===== config.mk =====
export PLATFORM = ihp-sg13g2
export DESIGN_NAME = tpu_result_drain
export DESIGN_NICKNAME = d
export VERILOG_FILES = /design/src/rtl/tpu_drain_pkg.sv /design/src/rtl/tpu_frame_serializer.sv /design/src/rtl/tpu_result_drain.sv
export SDC_FILE = /design/constraint.sdc
export NUM_CORES = 1
export LEC_CHECK = 0
export BUFFER_PORTS_ARGS = -buffer_cell sg13g2_buf_2
export CORE_AREA = 25 25 237 240
export CTS_CLUSTER_SIZE = 4
export DETAILED_ROUTE_END_ITERATION = 10
export DIE_AREA = 0 0 262 265
export GPL_TIMING_DRIVEN = 0
export SLEW_MARGIN = 25
export SYNTH_ARGS = -nofsm -noshare
export SYNTH_HDL_FRONTEND = slang
export SYNTH_HIERARCHICAL = 1
export SYNTH_SLANG_ARGS = --single-unit

===== constraint.sdc =====
create_clock -name clk -period 2.68 [get_ports clk]
set_clock_uncertainty 0.1 [all_clocks]
set_input_delay 0.402 -clock clk [delete_from_list [all_inputs] [get_ports clk]]
set_output_delay 0.402 -clock clk [all_outputs]
set_load 0.005 [all_outputs]

===== src/rtl/tpu_drain_pkg.sv =====
// Shared types and constants for the TPU result drain: FSM states,
// frame geometry and the byte-index type used by the serializer.
package tpu_drain_pkg;

  typedef enum logic [1:0] {
    ST_IDLE,
    ST_START,
    ST_WAIT_DONE,
    ST_SEND
  } state_t;

  // Header + 8 result bytes + checksum
  localparam int FRAME_LEN = 10;

  localparam logic [7:0] HEADER_BYTE_DEFAULT = 8'hA5;

  typedef logic [3:0] byte_idx_t;

endpackage


===== src/rtl/tpu_frame_serializer.sv =====
// Holds the captured PE words and streams them out as a 10-byte frame
// (header, big-endian words PE30..PE33, XOR checksum) over valid/ready.
module tpu_frame_serializer
  import tpu_drain_pkg::*;
#(
  parameter int         NUM_PE      = 4,
  parameter int         NORM_W      = 16,
  parameter logic [7:0] HEADER_BYTE = HEADER_BYTE_DEFAULT
) (
  input  logic                     clk,
  input  logic                     reset,
  input  logic                     load,
  input  logic [NUM_PE*NORM_W-1:0] pe_words,
  input  logic                     out_ready,
  output logic [7:0]               out_data,
  output logic                     out_valid,
  output logic                     frame_last_accepted
);

  logic [NORM_W-1:0] words_q [NUM_PE];
  logic [7:0]        csum_q;
  logic [7:0]        csum_next;
  byte_idx_t         idx_q;
  logic              valid_q;
  logic [2:0]        rel;
  logic [NORM_W-1:0] sel_word;
  logic [7:0]        byte_mux;

  // Checksum of the incoming words, so it is fixed at capture time
  always_comb begin
    // NOTE: every variable written here gets a value before any branch or loop, so no latch can be inferred.
    csum_next = '0;
    for (int i = 0; i < NUM_PE; i++) begin
      csum_next ^= pe_words[i*NORM_W +: 8] ^ pe_words[i*NORM_W+8 +: 8];
    end
  end

  // Select the byte for the current index: header, word hi/lo, checksum
  always_comb begin
    rel      = 3'(idx_q - byte_idx_t'(1));
    sel_word = words_q[rel[2:1]];
    byte_mux = '0;
    if (idx_q == byte_idx_t'(0)) begin
      byte_mux = HEADER_BYTE;
    end else if (idx_q == byte_idx_t'(FRAME_LEN - 1)) begin
      byte_mux = csum_q;
    end else begin
      byte_mux = rel[0] ? sel_word[7:0] : sel_word[15:8];
    end
  end

  assign out_data            = valid_q ? byte_mux : 8'h00;
  assign out_valid           = valid_q;
  assign frame_last_accepted = valid_q & out_ready & (idx_q == byte_idx_t'(FRAME_LEN - 1));

  // Capture on load, then advance one byte per accepted transfer
  always_ff @(posedge clk) begin
    // NOTE: non-blocking assignments so every register here samples the pre-edge values of the others.
    if (reset) begin
      valid_q <= 1'b0;
      idx_q   <= '0;
      csum_q  <= '0;
      // NOTE: the word storage is cleared on reset too, so nothing captured before a reset can reappear afterwards.
      for (int i = 0; i < NUM_PE; i++) begin
        words_q[i] <= '0;
      end
    end else if (load) begin
      for (int i = 0; i < NUM_PE; i++) begin
        words_q[i] <= pe_words[i*NORM_W +: NORM_W];
      end
      csum_q  <= csum_next;
      idx_q   <= '0;
      valid_q <= 1'b1;
    end else if (valid_q && out_ready) begin
      if (idx_q == byte_idx_t'(FRAME_LEN - 1)) begin
        valid_q <= 1'b0;
        idx_q   <= '0;
      end else begin
        idx_q <= idx_q + byte_idx_t'(1);
      end
    end
  end

endmodule


===== src/rtl/tpu_result_drain.sv =====
// Host-side job controller: pulses tpu_start, waits for a rising tpu_done
// (with timeout), captures the bottom-row PE results and hands them to the
// frame serializer. Counts completed frames.
module tpu_result_drain
  import tpu_drain_pkg::*;
#(
  parameter int         NUM_PE         = 4,
  parameter int         NORM_W         = 16,
  parameter int         TIMEOUT_CYCLES = 4096,
  parameter logic [7:0] HEADER_BYTE    = HEADER_BYTE_DEFAULT
) (
  input  logic                     clk,
  input  logic                     reset,
  input  logic                     go,
  output logic                     tpu_start,
  input  logic                     tpu_done,
  input  logic [NUM_PE*NORM_W-1:0] pe_norm_in,
  output logic [7:0]               out_data,
  output logic                     out_valid,
  input  logic                     out_ready,
  output logic                     busy,
  output logic                     timeout_err,
  output logic [15:0]              frames_sent
);

  localparam int CNT_W = $clog2(TIMEOUT_CYCLES);

  state_t           state_q;
  state_t           state_d;
  logic             done_q;
  logic [CNT_W-1:0] tmo_cnt_q;
  logic [15:0]      frames_q;
  logic             capture;
  logic             tmo_hit;
  logic             load;
  logic             last_acc;

  // Only a fresh rising edge of done counts; a level left high is ignored
  assign capture = tpu_done & ~done_q;
  assign tmo_hit = (tmo_cnt_q == CNT_W'(TIMEOUT_CYCLES - 1));

  // Next-state and control outputs
  always_comb begin
    state_d     = state_q;
    tpu_start   = 1'b0;
    timeout_err = 1'b0;
    load        = 1'b0;
    busy        = (state_q != ST_IDLE);
    case (state_q)
      ST_IDLE: begin
        if (go) state_d = ST_START;
      end
      ST_START: begin
        tpu_start = 1'b1;
        state_d   = ST_WAIT_DONE;
      end
      ST_WAIT_DONE: begin
        if (capture) begin
          load    = 1'b1;
          state_d = ST_SEND;
        end else if (tmo_hit) begin
          timeout_err = 1'b1;
          state_d     = ST_IDLE;
        end
      end
      ST_SEND: begin
        if (last_acc) state_d = ST_IDLE;
      end
      default: state_d = ST_IDLE;
    endcase
  end

  // State register, done history, timeout counter and frame counter
  always_ff @(posedge clk) begin
    if (reset) begin
      state_q   <= ST_IDLE;
      done_q    <= 1'b0;
      tmo_cnt_q <= '0;
      frames_q  <= '0;
    end else begin
      state_q <= state_d;
      done_q  <= tpu_done;
      if (state_q == ST_START) begin
        tmo_cnt_q <= '0;
      end else if (state_q == ST_WAIT_DONE && !capture && !tmo_hit) begin
        tmo_cnt_q <= tmo_cnt_q + CNT_W'(1);
      end
      if (last_acc) begin
        frames_q <= frames_q + 16'd1;
      end
    end
  end

  assign frames_sent = frames_q;

  tpu_frame_serializer #(
    .NUM_PE      (NUM_PE),
    .NORM_W      (NORM_W),
    .HEADER_BYTE (HEADER_BYTE)
  ) u_serializer (
    .clk                 (clk),
    .reset               (reset),
    .load                (load),
    .pe_words            (pe_norm_in),
    .out_ready           (out_ready),
    .out_data            (out_data),
    .out_valid           (out_valid),
    .frame_last_accepted (last_acc)
  );

endmodule


[After elaboration in Yosys (flattened, before gate mapping)]
Memory sizes are Yosys's and may differ from the RTL's.
Index checks and enable logic that the tools add are counted.
Operators by class
  add/subtract/negate cells: 4
  eq/ne operators: 8
  multiplexer cells: 28
  bitwise gates (word level): 15
  reductions and logical operators: 14
Operators by type and width (number)
  16-bit 2-to-1 mux: 4
  8-bit XOR: 7
  8-bit 2-to-1 mux: 4
  16-bit by 1-bit adder with 16-bit output, second input constant: 1
  1-bit 2-to-1 mux: 14
  12-bit by 1-bit adder with 12-bit output, second input constant: 1
  12-bit == test, second input constant: 1
  2-bit 2-to-1 mux: 4
  2-bit case mux with 4 select lines: 1
  2-bit nonzero test: 3
  4-bit by 1-bit adder with 4-bit output, second input constant: 1
  2-bit == test, second input constant: 2
  4-bit == test, second input constant: 1
  4-bit logical NOT: 1
  4-bit 2-to-1 mux: 1
  2-bit inequality test, second input constant: 2
  1-bit OR: 4
  2-bit OR reduction: 2
  1-bit bitwise AND: 3
  1-bit logical AND: 3
  3-bit inequality test, second input constant: 1
  3-bit AND reduction: 1
  3-bit by 1-bit subtractor with 3-bit output, second input constant: 1
  2-bit by 1-bit == test with 1-bit output, second input constant: 1
  4 further kinds: 5
Storage, ports and cells
  flip-flop bits (word level): 44
  bits in writable memories: 64
  bits of input ports: 69
  word-level logic and storage cells: 77
  memories kept: 1
Memories
  u_serializer.words_q: depth 4, bits a word 16, rd ports 1, clocked after memory_dff 0, wr ports 4, RTL line tpu_frame_serializer.sv:20  | logic [NORM_W-1:0] words_q [NUM_PE];

[Logic depth before layout (Yosys ltp)]
Gate-level depths: netlist (run 1).
  word-level depth: 8
  mapped depth: 9
  depth with buffers taken out: 7

[Cells and area by module]
The synthesis (run 1) kept the hierarchy.
Modules (own cells, without submodules)
  tpu_frame_serializer: instances 1, cells an instance 498, area an instance 8072.0 sq um, seq. area each 3772.1 sq um
  tpu_result_drain: instances 1, cells an instance 177, area an instance 2953.8 sq um, seq. area each 1518.7 sq um

[Worst setup path after synthesis (run 1)]
OpenSTA, ideal clock, no wires.
  path kind: flip-flop to flip-flop
  start point: register u_serializer.idx_q[0]
  end point: register frames_q[10], in the netlist frames_sent[10]
  arrival: 1.349 ns
  setup slack: 1.106 ns
  stages on the path, launching flop included: 10
  path buffers: 2
  period minus slack after synthesis: 1.574 ns
  path through: dfrbpq_1 buf_16 and2_1 nand2_2 nor2_1 nand4_1 buf_1 nor3_1 a21o_1 a21oi_1
On the way
  word-level cells in the longest chain between the ends: 2
RTL lines
  start, declared: RTL line tpu_frame_serializer.sv:23  | byte_idx_t idx_q;
  start signal, assigned: RTL line tpu_frame_serializer.sv:79  | idx_q <= idx_q + byte_idx_t'(1);
  4-bit == test: RTL line tpu_frame_serializer.sv:54  | assign frame_last_accepted = valid_q & out_ready & (idx_q == byte_idx_t'(FRAME_LEN - 1));
  1-bit bitwise AND: RTL line tpu_frame_serializer.sv:54
  via last_acc: RTL line tpu_result_drain.sv:36  | logic last_acc;
  end signal, assigned: RTL line tpu_result_drain.sv:89  | frames_q <= frames_q + 16'd1;
  end, declared: RTL line tpu_result_drain.sv:32  | logic [15:0] frames_q;
The timed path passes the listed nets, and every way through them passes these cells.
A chain may end at the register's enable or synchronous reset.

[Worst setup path in the final report (run 1)]
  start point: register u_serializer.idx_q[1]
  end point: output out_data[1]
On the way
  word-level cells in the longest chain between the ends: 6
  elaborated cells between the ends (all ways): 8
RTL lines
  3-bit by 1-bit subtractor with 3-bit output: RTL line tpu_frame_serializer.sv:40  | rel = 3'(idx_q - byte_idx_t'(1));
  memory 4 x 16 bit
  8-bit 2-to-1 mux: RTL line tpu_frame_serializer.sv:48  | byte_mux = rel[0] ? sel_word[7:0] : sel_word[15:8];
  8-bit 2-to-1 mux: RTL line tpu_frame_serializer.sv:45  | end else if (idx_q == byte_idx_t'(FRAME_LEN - 1)) begin
  8-bit 2-to-1 mux *: RTL line tpu_frame_serializer.sv:43  | if (idx_q == byte_idx_t'(0)) begin
  8-bit 2-to-1 mux *: RTL line tpu_frame_serializer.sv:52  | assign out_data = valid_q ? byte_mux : 8'h00;
  end, declared: RTL line tpu_result_drain.sv:18  | output logic [7:0] out_data,
Every way passes the cells marked *; elsewhere a longest branch is shown, timed or not.

==> qor.csv, run 1 <==
stage,metric,value,unit
clock_tree,Num CTS Buffers,17,
clock_tree,CTS tree,done,
die,core area,44700,um2
synth,compound-cell area share of the yosys netlist,13.4,%
route,Routed wire per std cell,29.6,um
setup_path,crit-path max cell delay,0.24,ns
placement,IO Port Bufs,96,
die,standard-cell rows,56,
layout,antenna cells,0,
setup_path,Worst EP required,2.18,ns
die,DIE WIDTH,262,um
global_routing,Total GRT Usage,5.30,%
job,max_cap viols,0,
timing,Hold Fails Final Rpt,0,
clock_tree,Post-CTS Setup Bufs,0,
timing,fin crit period,2.52,ns
worst_hold_path,Worst Hold Class,in -> reg,
power_and_ir_drop,leakage power,1.99,uW
setup_path,reg2reg start,u_serializer/idx_q[1],
timing,worst slew pin tran,0.373,ns
setup_path,RR Endpoint,frames_sent[15],
route,DRT Pass-1 Iters,4,
placement,HPWL after detailed placement,22.9,mm
synth,"Seq/Total Area, Yosys",48.0,%
worst_hold_path,Worst Hold Depth,2,
clock_tree,# clock sinks,108,
placement,routability cong.,0.494,
timing,setup TNS,0,ns
die,TAP cells,0,
clock_tree,H-tree depth,4,
synth,largest family of logic cells by synthesized area,simple AND/OR/NAND/NOR gates,
global_routing,largest net degree at the start of global routing,17,
timing,relative slew slack,85.1,%
run_status,failing checks,fanout limit,
route,final antenna-violating net count,0,
route,vias per cell,5.67,
layout,Syn-to-layout area delta,24.3,%
setup_path,CP cell instances,buf_8 > buf_1 > buf_8 > buf_2 > buf_2 > buf_1 > mux4_1 > o21ai_1 > a21oi_1 > buf_2,
setup_path,Buf/Inv on CP,7,
synth,Main synth FF type,dfrbpq_1,
synth,Yosys Warn Count,4,
setup_path,Crit Path Max Fanout,8,
die,die area,69400,um2
synth,dominant cell type by area after synthesis,dfrbpq_1,
power_and_ir_drop,pwr dens,286,nW/um2
setup_path,FF-to-FF path depth,10,
synth,Synth Register Bits,108,
setup_path,crit end category,output port,
synth,top-count cell post-synth,dfrbpq_1,
die,Die Y,265,um
setup_path,Critical Path Start Type,register,
global_routing,vias in the first global route,5518,
synth,synth unique cells,36,
power_and_ir_drop,Max VDD drop,6550,uV
clock_tree,root cell of the clock tree,buf_8,
clock_tree,deepest clock path buffer count,2,
timing,Max Fclk,0.396,GHz
worst_hold_path,worst hold start,tpu_done,
setup_path,reg2reg setup slack,0.62,ns
setup_path,crit path max-delay cell type,buf_1,
global_routing,GRT Residual Overflow,0,
timing,Max Slew Vio Count,0,
global_routing,first-pass GRT wire length,40.7,mm
synth,mean area per synthesized cell,16.3,um2
route,Routed WL,27.7,mm
setup_path,arrival time at the worst endpoint,2.02,ns
setup_path,Crit Path Class,reg -> out,
synth,synth top area cells,"dfrbpq_1, xnor2_1, a21oi_1",
timing,max-fanout violation count,1,
synth,Commonest cells post-synth,"dfrbpq_1, a21oi_1, nand2b_1",
clock_tree,PostCTS Resize Cnt,0,
timing,# setup viols final,0,
layout,Nets,1001,
synth,XOR/XNOR Fraction of Synth Area,9.61,%
route,# DRC,0,
layout,fillers,2996,
clock_tree,clock network latency to the later pin of the worst-skew pair,0.30,ns
route,Initial DRC Count,310,
layout,share of layout cells above drive strength 1,14.1,%
setup_path,most frequent cell on the critical path,buf_2,
worst_hold_path,Hold Path End,done_q,
die,total I/O pin count,97,
global_routing,initial antenna violation count,0,
synth,top-area cell type share of the netlist area,48.0,%
timing,RSZ-0062 raised after global routing,no,
route,Vias,5292,
synth,post-synthesis mux area share,2.57,%
timing,Final period util,94.1,%
run_status,status,"complete, but fails checks",
synth,Post-Syn Area,11000,um2
setup_path,family with the most delay on the worst path,buffers and inverters,
clock_tree,Post-CTS Hold Fix Bufs,0,
synth,post-synthesis simple-gate area fraction,21.9,%
clock_tree,"Reg clk slew, reported paths",0.03,ns
die,Initial Utilization,24.7,%
placement,Placed Area,12900,um2
layout,fin area,13700,um2
synth,cell count after synthesis,675,
[area by class of cell]
class,instances,area [um2],area share (%)
plain buffers,40,408,2.98
clock buffers,17,749,5.47
clock inverters,4,21.8,0.159
inverters,15,81.6,0.596
multi-input cells,510,5230,38.2
flip-flops and latches,108,5290,38.6
tie cells,108,784,5.72
repair buffers,132,1140,8.29
[through the flow]
stage | util (%) | total power (uW) | std cells | hold WS, ns | setup slack, ns
after floorplan | - | 2440 | 781 | 0.173 | 1.11
after global placement | 28.3 | 2550 | 877 | 0.193 | 0.727
after detailed placement | 28.9 | 2560 | 913 | 0.195 | 0.366
after CTS | 30.6 | 3950 | 934 | 0.144 | 0.00355
after global routing | 30.6 | 4030 | 934 | 0.148 | 0.0190
final | 30.6 | 3920 | 934 | 0.168 | 0.157
[per-layer routing]
metal / global-route usage [%] / wire (um) / vias up
Metal4: 0 / 1010 / 0
Metal1: - / - / 2788
Metal5: 0 / 0 / -
Metal2: 13.4 / 14600 / 2391
Metal3: 8.39 / 12100 / 113
[where the power goes]
part	switching (uW)	internal (uW)
Sequential	16.7	2230
Clock	478	898
Combinational	160	134
Total	655	3260
[layout by cell type (no fill, tap or decap), types with 5 or more instances in the layout]
master / n
nor2_1: 32
buf_1: 64
nand3_1: 16
nand2b_1: 80
a21o_1: 6
a221oi_1: 10
inv_1: 19
o21ai_1: 33
a22oi_1: 6
buf_2: 102
buf_16: 17
tiehi: 108
mux4_1: 6
a21oi_1: 98
xor2_1: 6
or2_1: 8
buf_8: 5
dfrbpq_1: 108
nand4_1: 9
and2_1: 8
nor4_1: 7
nor2b_1: 8
nor3_1: 11
nand2_1: 78
xnor2_1: 67
[worst max path at each step]
stage / start / end / cells past startpoint
4_1_cts: u_serializer/idx_q[1] / out_data[1] / 10
3_3_place_gp: u_serializer/idx_q[1] / frames_sent[10] / 9
3_5_place_dp: u_serializer/idx_q[1] / out_data[1] / 10
6_report: u_serializer/idx_q[1] / out_data[1] / 10
5_1_grt: u_serializer/idx_q[1] / out_data[1] / 10
2_1_floorplan: u_serializer/idx_q[0] / frames_sent[10] / 9
[logic make-up after synthesis]
kind of cell              count (synthesis)
DFF                                     108
muxes                                     9
xor gates and xnor gates                 73
and+or+nand+nor                         275
buffers and inverters                    55
AOI/OAI and AO/OA                       153
other                                     2
[flip-flops by register name (all words and copies together), names as in the netlist]
signal and flops:
u_serializer/words_q 64, frames_sent 16, tmo_cnt_q 12, u_serializer/csum_q 8, u_serializer/idx_q 4, state_q 2
done_q 1, u_serializer/out_valid 1
No activity file was read; power rests on OpenSTA's default activity.
==> inputs of run 2 (changes only) <==
clock period = 2.5 ns   (was 2.68 ns; I/O delays follow)
==> run 2 against run 1 <==
- the run still ends with fanout limit unresolved
- clock power up 7%
- via count down 0.13%
- critical path type unchanged
- design area about the same
- critical endpoint unchanged
- register-to-register slack worse by 0.09 ns
- power up 7.2%
- sequential cell count unchanged
==> qor.csv, run 2 (synthesized netlist as in run 1, its figures left out) <==
stage,metric,value,unit
run_status,status,"complete, but fails checks",
run_status,failing checks,fanout limit,
timing,max-fanout violation count,1,
worst_hold_path,Worst Hold Depth,2,
timing,Final period util,92.9,%
placement,IO Port Bufs,96,
placement,routability cong.,0.494,
setup_path,crit-path max cell delay,0.25,ns
global_routing,first-pass GRT wire length,40.7,mm
timing,RSZ-0062 raised after global routing,no,
placement,dpl ws,0.213,ns
route,Initial DRC Count,307,
die,Die Y,265,um
layout,Nets,1001,
setup_path,Crit. Startpoint,u_serializer/idx_q[0],
global_routing,Metal4 usage,0,%
timing,setup TNS,0,ns
setup_path,Crit Path Class,reg -> out,
setup_path,FF-to-FF path depth,10,
clock_tree,CTS tree,done,
die,DIE WIDTH,262,um
route,Routed WL,27.7,mm
clock_tree,root cell of the clock tree,buf_8,
setup_path,reg2reg start,u_serializer/idx_q[1],
job,max_cap viols,0,
route,vias per cell,5.66,
timing,# setup viols final,0,
clock_tree,clock network latency to the later pin of the worst-skew pair,0.30,ns
route,final antenna-violating net count,0,
worst_hold_path,worst hold start,tpu_done,
setup_path,crit path max-delay cell type,xnor2_1,
die,TAP cells,0,
timing,worst slew pin tran,0.373,ns
global_routing,vias in the first global route,5517,
timing,fin crit period,2.32,ns
setup_path,family with the most delay on the worst path,buffers and inverters,
setup_path,CP cell instances,buf_16 > buf_2 > nor2_2 > xnor2_1 > buf_8 > buf_1 > nand3_1 > o21ai_1 > a21oi_1 > buf_2,
timing,relative slew slack,85.1,%
clock_tree,Num CTS Buffers,17,
clock_tree,# clock sinks,108,
clock_tree,"Reg clk slew, reported paths",0.03,ns
placement,HPWL after detailed placement,22.9,mm
layout,share of layout cells above drive strength 1,14.5,%
route,DRT Pass-1 Iters,4,
die,standard-cell rows,56,
setup_path,Buf/Inv on CP,5,
setup_path,arrival time at the worst endpoint,1.85,ns
power_and_ir_drop,leakage power,1.99,uW
timing,fin worst setup slack,0.178,ns
die,Initial Utilization,24.7,%
clock_tree,deepest clock path buffer count,2,
timing,Max Fclk,0.431,GHz
global_routing,largest net degree at the start of global routing,17,
power_and_ir_drop,Max VDD drop,7040,uV
route,Vias,5285,
timing,Hold Fails Final Rpt,0,
layout,antenna cells,0,
die,total I/O pin count,97,
global_routing,Metal3 Use GR,8.38,%
setup_path,most frequent cell on the critical path,buf_2,
clock_tree,Post-CTS Hold Fix Bufs,0,
power_and_ir_drop,pwr dens,306,nW/um2
setup_path,Worst EP required,2.03,ns
setup_path,Critical Path Start Type,register,
global_routing,GRT Residual Overflow,0,
setup_path,Crit path depth,10,
global_routing,Total GRT Usage,5.30,%
route,# DRC,0,
setup_path,Crit Path Max Fanout,8,
global_routing,initial antenna violation count,0,
layout,number of flip-flops under the largest register name,64,
route,Routed wire per std cell,29.7,um
global_routing,most used routing layer,Metal2,
die,die area,69400,um2
clock_tree,H-tree depth,4,
global_routing,Metal2 Track Usage GR,13.4,%
layout,most frequent cells in the layout,"dfrbpq_1, tiehi, buf_2",
power_and_ir_drop,Tot Pwr,4200,uW
timing,Max Slew Vio Count,0,
layout,Largest Register,u_serializer/words_q,
setup_path,crit end category,output port,
worst_hold_path,Worst Hold Class,in -> reg,
timing,worst hold slack,0.140,ns
layout,Syn-to-layout area delta,24.3,%
die,core area,44700,um2
==> run 2: cell count changes in the layout (fill, tap and decap cells not counted) <==
cell and delta:
buf_1 -3, buf_2 +3
==> run 2: repair_timing <==
action,in CTS,in global routing
pin swaps,0,0
endpoints found under the setup margin,5,2
resized for setup,3,2
cloned,0,0
setup buffers,0,0
==> run 2: area by class of cell <==
cell class / instances / area [um2]
Buffer: 40 / 408
Clock buffer: 17 / 749
Clock inverter: 4 / 21.8
Fill cell: 2994 / 31000
Inverter: 15 / 81.6
Multi-Input combinational cell: 510 / 5230
Sequential cell: 108 / 5290
Tie cell: 108 / 784
Timing Repair Buffer: 132 / 1140
==> run 2: per-layer routing <==
layer	routed length [um]	up-vias
Metal3	12200	103
Metal2	14800	2393
Metal4	704	0
Metal1	-	2789
Metal5	0	-
==> run 2: final timing paths <==
check | end | slack (ns)
hold reg to reg | tmo_cnt_q[9] | 0.20
setup reg to reg | frames_sent[15] | 0.53
setup / recovery | out_data[1] | 0.18
hold / removal | done_q | 0.14
==> run 2: power breakdown <==
| group | internal [uW] | switching, uW |
|---|---|---|
| registers | 2390 | 18.0 |
| logic | 144 | 172 |
| clock network | 963 | 512 |
==> run 2: through the flow <==
stage	area [um2]	util (%)	instances
after global placement	12700	28.3	877
after CTS	13700	30.7	934
after global routing	13700	30.7	934
after floorplan	11800	-	781
after detailed placement	12900	28.9	913
final	13700	30.7	934
==> inputs of run 3 (changes only) <==
BUFFER_PORTS_ARGS = unset   (was -buffer_cell sg13g2_buf_2)
DONT_BUFFER_PORTS = 1   (was unset)
==> run 3 against run 2 <==
- the run still ends with fanout limit unresolved
- first-iteration DRC count rose by 6.2%
- die area stayed put
- clock-buffer cell count unchanged
- combinational power down 18%
- power is 0.98% lower
- clock power about the same
- worst setup slack better by 0.022 ns
- register-to-register slack got worse by 0.08 ns
- critical path depth stayed put
- non-clock buffer count shrank 97
==> qor.csv, run 3 (synthesized netlist as in run 1, its figures left out) <==
stage,metric,value,unit
run_status,status,"complete, but fails checks",
run_status,failing checks,fanout limit,
power_and_ir_drop,leakage power,2.04,uW
clock_tree,root cell of the clock tree,buf_8,
clock_tree,"Reg clk slew, reported paths",0.03,ns
global_routing,largest net degree at the start of global routing,17,
setup_path,Critical Path Start Type,register,
setup_path,crit end category,output port,
layout,antenna cells,0,
timing,relative slew slack,86.0,%
layout,Nets,904,
timing,Final period util,92.0,%
power_and_ir_drop,pwr dens,324,nW/um2
layout,most frequent cells in the layout,"dfrbpq_1, tiehi, a21oi_1",
die,TAP cells,0,
setup_path,arrival time at the worst endpoint,1.82,ns
placement,IO Port Bufs,0,
placement,HPWL after detailed placement,22.8,mm
route,Routed WL,27.7,mm
timing,Hold Fails Final Rpt,0,
timing,# setup viols final,0,
die,standard-cell rows,56,
setup_path,Worst EP required,2.03,ns
global_routing,initial antenna violation count,0,
clock_tree,Num CTS Buffers,17,
timing,Max Fclk,0.435,GHz
clock_tree,H-tree depth,4,
clock_tree,CTS tree,done,
setup_path,Crit Path Max Fanout,8,
die,Initial Utilization,24.7,%
clock_tree,deepest clock path buffer count,2,
layout,number of flip-flops under the largest register name,64,
route,final antenna-violating net count,0,
layout,Final Core Density,28.7,%
clock_tree,PostCTS Resize Cnt,2,
placement,Cells after DPL,816,
timing,fin crit period,2.30,ns
timing,worst slew pin tran,0.352,ns
route,Vias,5037,
layout,Final Non-Filler Cells,837,
die,total I/O pin count,97,
layout,Largest Register,u_serializer/words_q,
route,vias per cell,6.02,
clock_tree,# clock sinks,108,
timing,max-fanout violation count,1,
setup_path,Crit Path Class,reg -> out,
layout,Syn-to-layout area delta,16.3,%
route,DRT Pass-1 Iters,4,
die,die area,69400,um2
job,max_cap viols,0,
timing,setup TNS,0,ns
route,Routed wire per std cell,33.0,um
global_routing,GRT Residual Overflow,0,
placement,dpl ws,0.315,ns
timing,RSZ-0062 raised after global routing,no,
timing,Max Slew Vio Count,0,
layout,share of layout cells above drive strength 1,4.42,%
power_and_ir_drop,Max VDD drop,5520,uV
die,DIE WIDTH,262,um
clock_tree,Post-CTS Hold Fix Bufs,0,
clock_tree,Post-CTS Setup Bufs,0,
die,Die Y,265,um
die,core area,44700,um2
worst_hold_path,Worst Hold Class,in -> reg,
power_and_ir_drop,Tot Pwr,4160,uW
route,Initial DRC Count,326,
clock_tree,clock network latency to the later pin of the worst-skew pair,0.30,ns
timing,fin worst setup slack,0.200,ns
global_routing,Total GRT Usage,5.29,%
route,# DRC,0,
layout,fillers,3026,
global_routing,first-pass GRT wire length,40.2,mm
global_routing,vias in the first global route,5048,
placement,routability cong.,0.489,
-- run 3: cell count changes in the layout (fill, tap and decap cells not counted), sizes merged --
cell  before  now
buf      189   92
-- run 3: cell type report --
cell class	instances	area, um2	area share (%)
Inverter	15	81.6	0.637
Clock buffer	17	749	5.84
Timing Repair Buffer	35	259	2.02
Clock inverter	4	21.8	0.170
Sequential cell	108	5290	41.3
Tie cell	108	784	6.11
Buffer	40	408	3.18
Multi-Input combinational cell	510	5230	40.8
-- run 3: metal layers --
layer	vias to the layer above	routed length, um	GRT usage [%]
Metal1	2593	-	-
Metal2	2350	15000	13.7
Metal3	94	12000	8.07
Metal4	0	668	0
Metal5	-	0	0
-- run 3: path summary, 6_finish.rpt --
kind | slack [ns] | start | depth (start not counted) | to
worst max-delay path | 0.20 | u_serializer/idx_q[0] | 10 | out_data[1]
worst min-delay path | 0.07 | tpu_done | 1 | done_q
worst max register to register | 0.45 | u_serializer/idx_q[0] | 10 | frames_sent[10]
worst min register to register | 0.20 | u_serializer/words_q[2][2] | 2 | u_serializer/words_q[2][2]
-- run 3: power by group --
part / total (uW) / switching [uW] / internal, uW
Clock: 1490 / 528 / 963
Sequential: 2410 / 18.5 / 2390
Combinational: 259 / 145 / 114
Total: 4160 / 691 / 3470
-- run 3: stage by stage --
| step | instance area (um2) | hold slack (ns) |
|---|---|---|
| after floorplan | 11800 | 0.173 |
| after global placement | 11800 | 0.187 |
| after detailed placement | 12000 | 0.197 |
| after CTS | 12800 | 0.0401 |
| after global routing | 12800 | 0.0352 |
| final | 12800 | 0.0664 |
-- run 3: critical path: stages, from the launching register on --
cell and delay [ns]:
dfrbpq_1 0.21, buf_16 0.09, buf_1 0.20, buf_8 0.14, buf_2 0.19, buf_2 0.14, buf_1 0.16, a22oi_1 0.09
nand3_1 0.07, o21ai_1 0.05, a21oi_1 0.17
